===== config.mk =====
export PLATFORM = asap7
export DESIGN_NAME = frame_swap_scheduler
export DESIGN_NICKNAME = d
export VERILOG_FILES = /design/src/rtl/frame_swap_pkg.sv /design/src/rtl/frame_swap_sat_counter.sv /design/src/rtl/frame_swap_scheduler.sv
export SDC_FILE = /design/constraint.sdc
export NUM_CORES = 1
export LEC_CHECK = 0
export BUFFER_PORTS_ARGS = -buffer_cell BUFx2_ASAP7_75t_R
export CORE_AREA = 2.5 2.5 6.6 6.8
export CORNER = TC
export CTS_BUF_LIST = BUFx8_ASAP7_75t_R
export CTS_CLUSTER_SIZE = 40
export DETAILED_ROUTE_END_ITERATION = 10
export DIE_AREA = 0 0 9.1 9.3
export PLACE_DENSITY = 0.75
export SETUP_SLACK_MARGIN = 30.0
export SYNTH_ARGS = -nofsm -noshare
export SYNTH_HDL_FRONTEND = slang
export SYNTH_SLANG_ARGS = --single-unit

===== constraint.sdc =====
# times in ps, capacitances in fF
create_clock -name clk -period 560 [get_ports clk]
set_input_delay 56 -clock clk [delete_from_list [all_inputs] [get_ports clk]]
set_output_delay 56 -clock clk [all_outputs]
set_load 5 [all_outputs]

===== src/rtl/frame_swap_pkg.sv =====
// Shared types for the frame swap scheduler: FSM state encoding,
// counter width and a saturating-increment helper.
package frame_swap_pkg;

  localparam int unsigned CNT_W = 8;

  typedef logic [CNT_W-1:0] cnt_t;

  typedef enum logic [0:0] {
    READY   = 1'b0,
    PENDING = 1'b1
  } state_e;

  // Increment v by one, never exceeding lim.
  function automatic cnt_t sat_inc(input cnt_t v, input cnt_t lim);
    return (v >= lim) ? lim : cnt_t'(v + 1'b1);
  endfunction

endpackage


===== src/rtl/frame_swap_sat_counter.sv =====
// Saturating up-counter with synchronous clear; used for both the
// hold counter and the stale-frame counter.
module frame_swap_sat_counter
  import frame_swap_pkg::*;
(
  input  logic             clk,
  input  logic             rst,
  input  logic             inc,
  input  logic             clr,
  input  logic [CNT_W-1:0] limit,
  output logic [CNT_W-1:0] count,
  output logic             at_limit
);

  // Clear wins over increment; increment stops at limit.
  always_ff @(posedge clk) begin
    if (!rst) begin
      count <= '0;
    end else if (clr) begin
      count <= '0;
    end else if (inc) begin
      count <= sat_inc(count, limit);
    end
  end

  assign at_limit = (count == limit);

endmodule


===== src/rtl/frame_swap_scheduler.sv =====
// Double-buffer swap scheduler: accepts a loaded back buffer and flips
// banks at a frame boundary once the front buffer has been shown for at
// least MIN_HOLD completed frames.
// Optional macro FRAME_SWAP_STALE_EN adds the stale-frame detector.
module frame_swap_scheduler
  import frame_swap_pkg::*;
#(
  parameter int MIN_HOLD     = 1,
  parameter int STALE_FRAMES = 255
) (
  input  logic             clk,
  input  logic             rst,
  input  logic             frame_complete,
  input  logic             loaded,
  output logic             ready,
  output logic             flip,
  output logic             flip_pulse,
  output logic             dropped,
  output logic [CNT_W-1:0] swap_count,
  output logic             stale
);

  localparam cnt_t HOLD = cnt_t'(MIN_HOLD);

  // Reject out-of-range configurations at elaboration.
  if (MIN_HOLD < 1 || MIN_HOLD > 255) begin : g_bad_hold
    $error("MIN_HOLD out of range 1..255");
  end
  if (STALE_FRAMES < 1 || STALE_FRAMES > 255) begin : g_bad_stale
    $error("STALE_FRAMES out of range 1..255");
  end

  state_e state;
  state_e state_next;
  cnt_t   shown;
  logic   shown_full;
  logic   hold_met;
  logic   swap;

  frame_swap_sat_counter u_shown (
    .clk      (clk),
    .rst      (rst),
    .inc      (frame_complete),
    .clr      (swap),
    .limit    (HOLD),
    .count    (shown),
    .at_limit (shown_full)
  );

  // Swap qualifies when the frame being completed brings shown up to MIN_HOLD.
  always_comb begin
    hold_met   = shown_full | (sat_inc(shown, HOLD) == HOLD);
    swap       = (state == PENDING) && frame_complete && hold_met;
    state_next = state;
    if (swap) begin
      state_next = READY;
    end else if ((state == READY) && loaded) begin
      state_next = PENDING;
    end
  end

  // State, registered ready decode, bank select and pulse outputs.
  always_ff @(posedge clk) begin
    if (!rst) begin
      state      <= READY;
      ready      <= 1'b1;
      flip       <= 1'b0;
      flip_pulse <= 1'b0;
      dropped    <= 1'b0;
      swap_count <= '0;
    end else begin
      state      <= state_next;
      ready      <= (state_next == READY);
      flip_pulse <= swap;
      dropped    <= (state == PENDING) && loaded;
      if (swap) begin
        flip       <= ~flip;
        swap_count <= swap_count + 1'b1;
      end
    end
  end

`ifdef FRAME_SWAP_STALE_EN
  cnt_t stale_cnt;

  frame_swap_sat_counter u_stale (
    .clk      (clk),
    .rst      (rst),
    .inc      (frame_complete),
    .clr      (swap),
    .limit    (cnt_t'(STALE_FRAMES)),
    .count    (stale_cnt),
    .at_limit (stale)
  );
`else
  assign stale = 1'b0;
`endif

endmodule

### Word-level counts from Yosys, hierarchy flattened

Index checks and enable logic that the tools add are counted.
Widths: inputs -> output; s select.

| storage, ports and cells | value |
|---|---|
| register bits after elaboration | 21 |
| bits in latches | 0 |
| bits in writable memories | 0 |
| memory bits (read-only) | 0 |
| bits of input ports | 4 |
| memories kept | 0 |

| operators by class | value |
|---|---|
| $add $sub $neg | 2 |
| $mul | 0 |
| div/mod/pow operators | 0 |
| $lt $le $gt $ge | 1 |
| eq/ne operators | 2 |
| shift operators | 0 |
| mux-type cells | 3 |
| bitwise gates (word level) | 5 |
| reduce and logical (&&, ||, !) cells | 5 |

Operators with widths:

| operator | count |
|---|---|
| $add 8x1->8 const B | 2 |
| $eq 8x1->1 const B | 2 |
| $ge 8x1->1 const B | 1 |
| $mux 8 | 1 |
| $logic_and 1x1->1 | 4 |
| $not 1->1 | 4 |
| $mux 1 | 2 |
| $reduce_or 2->1 | 1 |
| $or 1x1->1 | 1 |

### Logic depth before layout (Yosys ltp)

Gate-level depths: netlist (run 1).

| depth | value |
|---|---|
| depth in word-level cells | 7 |
| gate-level depth with buffers | 5 |

### Worst setup path after synthesis (run 1)

Ideal clock, no wire load.

| timing path | value |
|---|---|
| path kind | reg-to-reg |
| from | reg swap_count[2] |
| to | reg swap_count[6] |
| arrival | 206.5 ps |
| required time | 543.0 ps |
| slack | 336.5 ps |
| stages on the path, launching flop included | 5 |
| cells stage by stage | DFFHQNx1 > INVx1 > AND5x1 > AND5x1 > AO21x2 |

| between the ends | value |
|---|---|
| cells in the longest elaborated chain, start to end | 1 |

RTL lines:

| item | line | text |
|---|---|---|
| from (decl) | frame_swap_scheduler.sv:19 | `output logic [CNT_W-1:0] swap_count,` |
| from (signal assigned) | frame_swap_scheduler.sv:78 | `swap_count <= swap_count + 1'b1;` |
| $add 8x1->8 | frame_swap_scheduler.sv:78 |  |

No other way between the ends.
A chain may end at the register's enable or synchronous reset.

### Worst setup path in the final report (run 1)

| timing path | value |
|---|---|
| from | reg swap_count[4] |
| to | out swap_count[4] |

No word-level cell between the ends.

==> summary.md, run 1 <==
| Metric | Value |
|---|---|
| Outcome | `completed` |
| Finished Cell Area | `10.2 sq um` |
| Rel. slew slack | `86.0%` |
| Antenna diodes | `0` |
| Final Util | `62.5%` |
| Cell variety after synth | `19` |
| Proportion of layout cells with a drive suffix above 1 | `40.0%` |
| Synth top area share | `47.8%` |
| Final Critical Period | `220 ps` |
| Starting density of the core | `48.4%` |
| Synth warn | `1` |
| Port Buffers | `15` |
| Register bit total from synthesis | `13` |
| Chip width | `9.10 microns` |
| Synth Cell Area | `7.93 sq um` |
| WS Path Type | `reg -> out` |
| Placed Cells | `106` |
| Post-route non-filler standard cell count | `110` |
| Peak supply drop | `1.48 mV` |
| CTS Hold Bufs | `0` |
| # nets final | `85` |
| Dpl cell area | `9.68 sq um` |
| CTS clk-pin slew, worst paths | `12 ps` |
| Clock root cell | `BUFx8` |
| F_max | `4550 MHz` |
| ANT nets after route | `0` |
| Class of the worst hold path | `in -> reg` |
| Avg Synthesized Cell Area | `0.124 sq um` |
| Via count | `544` |
| Worst-margin pin slew | `44.7 ps` |
| H-Tree Depth | `1` |
| # IOs | `17` |
| Ranking of synthesized cells by area | `DFFHQNx1, INVx1, AND2x2` |
| Die ar. | `84.6 sq um` |
| Async SR Flop Fraction | `0%` |
| Fin crit share | `39.3%` |
| DRC | `0` |
| WP data required | `504 ps` |
| Crit end category | `primary output` |
| Std cell rows | `15` |
| Worst endpoint data arrival time | `164 ps` |
| Number of global-route vias before repair | `528` |
| Drt pass-1 iters | `2` |
| Final Wtd Congestion | `0.468` |
| Pins Over Slew Limit | `0` |
| Num CTS Buffers | `3` |
| CTS tree | `built` |
| Global-route wire length before repair | `244 microns` |
| HPWL Detailed | `126 microns` |
| Crit start category | `register` |
| Syn-to-layout area delta | `29.2%` |
| Die height | `9.30 microns` |
| Synthesized net count | `68` |
| DR WL/cell | `1.35 microns` |
| RSZ-0062 raised after global routing | `false` |
| Core ar. | `16.4 sq um` |
| Num Clock Sinks | `13` |
| Filler instances | `108` |
| All-Layer GR Usage | `2.36%` |
| Max Buffers Root-to-Sink | `2` |
| Syn Inst Count | `64` |
| GR Overflow Total | `0` |
| Clock latency at the later pin of the worst-skew pair | `43 ps` |
| Dominant cell type by area after synthesis | `DFFHQNx1` |
| Post CTS Setup Buffer Count | `0` |
| Commonest cells post-synth | `INVx1, DFFHQNx1, AND2x2, AND3x1` |
| Seq/Total Area, Yosys | `47.8%` |
| Maximum capacitance violations | `0` |
| Most frequent cell after synthesis | `INVx1` |
| Critical-path maximum fanout | `5` |
| Post-Route WL | `148 microns` |
| Post-CTS Resized | `0` |
| Pin count of the biggest net entering global routing | `15` |
| Leakage power | `9.43 nW` |
| Final Skew | `0.843 ps` |
| Cell Pwr Density | `6120 nW/um^2` |
| Ys flop type | `DFFHQNx1` |
| Routed vias/inst | `4.95` |
| Drt initial violations | `11` |
| Setup violations, final | `0` |
| Setup TNS | `0 ps` |
| Hold violation count in the final report | `0` |
[per-stage QoR]
stage | power (mW) | hold slack, ps | setup WS, ps
2_1_floorplan | 0.0344 | 58.6 | 337
3_3_place_gp | 0.0356 | 69.8 | 343
3_5_place_dp | 0.0356 | 69.7 | 340
4_1_cts | 0.0629 | 31.3 | 340
5_1_grt | 0.0643 | 31.8 | 334
6_report | 0.0627 | 31.8 | 340
[state kept, by name, summed over array words and instances (netlist names)]
| register | count |
|---|---|
| flip | 1 |
| state | 1 |
| ready | 1 |
| flip_pulse | 1 |
| swap_count | 8 |
| dropped | 1 |
[power breakdown]
part	switching (mW)	leakage (nW)	internal, mW
Clock	0.00934	0.742	0.0185
Sequential	0.000446	2.87	0.0288
Combinational	0.00337	5.81	0.00230
Total	0.0132	9.43	0.0495
[worst max-delay path: stages, from the launching register on]
cell	delay [ps]
DFFHQNx1	60
INVx1	27
BUFx2	34
[final timing paths]
| path | start | endpoint | slack [ps] | cells after the start |
|---|---|---|---|---|
| worst max-delay path | swap_count[4] | swap_count[4] | 340 | 2 |
| worst min-delay path | loaded | dropped | 32 | 2 |
| worst max register to register | swap_count[0] | swap_count[7] | 342 | 4 |
| worst min register to register | swap_count[3] | swap_count[3] | 70 | 2 |
[cells by family after synthesis]
logic type             after synthesis  synth area share (%)
buffers and inverters               18                  11.0
AO/OA/AOI/OAI                       10                  12.9
XOR/XNOR                             2                  4.04
flip-flops                          13                  47.8
AND/OR/NAND/NOR                     20                  23.7
other                                1                 0.551
[cell type report]
cell class                      instances  area [sq um]  area share (%)
Clock inverter                          1        0.0437           0.427
Clock buffer                            3         0.525            5.12
Multi-Input combinational cell         32          3.22            31.4
Inverter                               15         0.656            6.40
Sequential cell                        13          3.79            37.0
Tie cell                                1        0.0437           0.427
Tap cell                               30         0.875            8.53
Timing Repair Buffer                   15          1.09            10.7
[placed cells by master, fill, tap and decap left out, drive strengths merged, types with 2 or more instances in the layout]
cell type and instances:
XNOR2 2, BUF 18, AND3 5, DFFHQN 13, OR3 2, AND2 5, INV 16, OA211 2
OA21 2, AND5 3, AO21 5
[layer usage]
layer  GRT usage, %  wire, microns  share of wire (%)
M2             4.36             51                 34
M3             3.65             59                 40
M4             2.08             23                 16
M5             1.77             12                8.1
M6                0              0                  0
M7                0              0                  0
No activity file was read; power rests on OpenSTA's default activity.
==> run 2, diff against run 1 <==
--- a/config.mk
+++ b/config.mk
@@ -6,13 +6,13 @@
 export NUM_CORES = 1
 export LEC_CHECK = 0
 export BUFFER_PORTS_ARGS = -buffer_cell BUFx2_ASAP7_75t_R
-export CORE_AREA = 2.5 2.5 6.6 6.8
+export CORE_MARGIN = 2.5
+export CORE_UTILIZATION = 47
 export CORNER = TC
 export CTS_BUF_LIST = BUFx8_ASAP7_75t_R
 export CTS_CLUSTER_SIZE = 40
 export DETAILED_ROUTE_END_ITERATION = 10
-export DIE_AREA = 0 0 9.1 9.3
-export PLACE_DENSITY = 0.75
+export PLACE_DENSITY = 0.76
 export SETUP_SLACK_MARGIN = 30.0
 export SYNTH_ARGS = -nofsm -noshare
 export SYNTH_HDL_FRONTEND = slang
==> constraint.sdc (replaced) <==
# times in ps, capacitances in fF
create_clock -name clk -period 190 [get_ports clk]
set_input_delay 19 -clock clk [delete_from_list [all_inputs] [get_ports clk]]
set_output_delay 19 -clock clk [all_outputs]
set_load 5 [all_outputs]
==> run 2 against run 1 <==
The run now ends with negative setup slack unresolved. Global-route usage is 0.37 points higher. Register-to-register slack lost 360 ps. Die area decreased by 2.0%. Design area grew 23%. Critical endpoint is now swap_count[2].
==> summary.md, run 2 (same netlist as run 1, synthesis figures left out) <==
| Metric | Value |
|---|---|
| Failing checks | `negative setup slack` |
| Leakage power | `15.1 nW` |
| Port Buffers | `15` |
| # nets final | `103` |
| Core ar. | `15.3 sq um` |
| Placed Cells | `108` |
| Die ar. | `82.9 sq um` |
| Num CTS Buffers | `3` |
| Critical-path maximum fanout | `3` |
| Worst R2R Setup Slack | `-17 ps` |
| Crit end category | `register` |
| Worst-margin pin slew | `40.5 ps` |
| Class of the worst hold path | `in -> reg` |
| Worst endpoint data arrival time | `239 ps` |
| Final Skew | `1.26 ps` |
| GR Overflow Total | `0` |
| Chip width | `9.11 microns` |
| CTS clk-pin slew, worst paths | `12 ps` |
| Global-route wire length before repair | `278 microns` |
| CTS tree | `built` |
| WS Path Type | `reg -> reg` |
| Setup TNS | `-59.5 ps` |
| Post-route non-filler standard cell count | `126` |
| H-Tree Depth | `1` |
| Commonest cells after routing, fill and taps aside | `BUFx3, DFFHQNx1, INVx1` |
| Pins Over Slew Limit | `0` |
| Wire length on M3 | `84 microns` |
| Num Clock Sinks | `13` |
| Max reg flops | `8` |
| Syn-to-layout area delta | `58.8%` |
| F_max | `4830 MHz` |
| Crit start category | `register` |
| # IOs | `17` |
| Drt initial violations | `4` |
| Clock latency at the later pin of the worst-skew pair | `43 ps` |
| Most common cell after layout, fill and taps aside | `BUFx3` |
| DRC | `0` |
| Area of the multi-input gates | `3.40 sq um` |
| Finished Cell Area | `12.6 sq um` |
| Clock root cell | `BUFx8` |
| Std cell rows | `14` |
| Cell Pwr Density | `14900 nW/um^2` |
| Reg with most FFs | `swap_count` |
| HPWL Detailed | `130 microns` |
| Max Buffers Root-to-Sink | `2` |
| Maximum capacitance violations | `0` |
| ANT nets after route | `0` |
| Die height | `9.11 microns` |
| Post-placement setup slack | `-21.7 ps` |
| RSZ-0062 raised after global routing | `true` |
| Peak supply drop | `5.14 mV` |
| Setup violations, final | `5` |
| Final worst slack | `-16.8 ps` |
| Routed vias/inst | `5.08` |
| Proportion of layout cells with a drive suffix above 1 | `57.1%` |
| WL M4 | `23 microns` |
| Via count | `640` |
| Final Critical Period | `207 ps` |
| WP data required | `222 ps` |
| Final Util | `82.3%` |
| DR WL/cell | `1.37 microns` |
| Drt pass-1 iters | `3` |
| Pin count of the biggest net entering global routing | `12` |
| Final Wtd Congestion | `0.476` |
| Hold violation count in the final report | `0` |
| Wire length on M2 | `56 microns` |
| Fin crit share | `109%` |
| Filler instances | `68` |
| Outcome | `finished, violations left` |
| FF+latch area | `3.79 sq um` |
| All-Layer GR Usage | `2.72%` |
| Number of global-route vias before repair | `637` |
| Rel. slew slack | `87.3%` |
| Starting density of the core | `51.8%` |
| Dpl cell area | `10.2 sq um` |
| Post-Route WL | `173 microns` |
| Antenna diodes | `0` |
[run 2: changes by cell type in the layout (fill, tap and decap cells not counted), sizes merged]
cell	delta
BUF	+18
[run 2: layout make-up]
cell class / instances / share of cell area, %
Timing Repair Buffer: 33 / 25.8
Clock inverter: 1 / 0.347
Inverter: 15 / 5.79
Sequential cell: 13 / 30.1
Multi-Input combinational cell: 32 / 27.0
Clock buffer: 3 / 4.17
Tap cell: 28 / 6.48
Tie cell: 1 / 0.347
[run 2: path summary, 6_finish.rpt]
kind,from,cells past startpoint,to
max reg2reg,state,5,swap_count[2]
max,state,5,swap_count[2]
min reg2reg,state,2,flip_pulse
min,rst,2,swap_count[5]
[run 2: what timing repair did]
item	CTS	global route
hold buffers	1	0
endpoints found under the hold margin	1	0
gates resized for setup	16	4
endpoints found under the setup margin	15	16
pin swaps	10	5
setup buffers	12	1
[run 2: where the power goes]
group          switching, mW  internal, mW  leakage, nW  total, mW
clock network         0.0267        0.0544        0.742     0.0811
registers            0.00123        0.0848         2.87     0.0860
logic                 0.0111       0.00951         11.4     0.0206
total                 0.0390         0.149         15.1      0.188
[run 2: layer usage]
metal	global-route usage (%)	share of wire [%]
M2	4.77	32
M6	0	0
M3	5.21	49
M5	1.33	5.2
M7	0	0
M4	2.08	13
[run 2: worst max-delay path: stages (launching register included)]
cell and delay (ps):
DFFHQNx1 56, OR2x2 30, BUFx3 19, OR3x1 38, XNOR2x2 33, AND2x2 20
[run 2: per-stage QoR]
| stage | hold WS [ps] | power [mW] |
|---|---|---|
| 6_report | 7.05 | 0.188 |
| 5_1_grt | 8.62 | 0.192 |
| 4_1_cts | 7.47 | 0.189 |
| 3_5_place_dp | 40.8 | 0.107 |
| 3_3_place_gp | 40.2 | 0.106 |
| 2_1_floorplan | 21.6 | 0.101 |
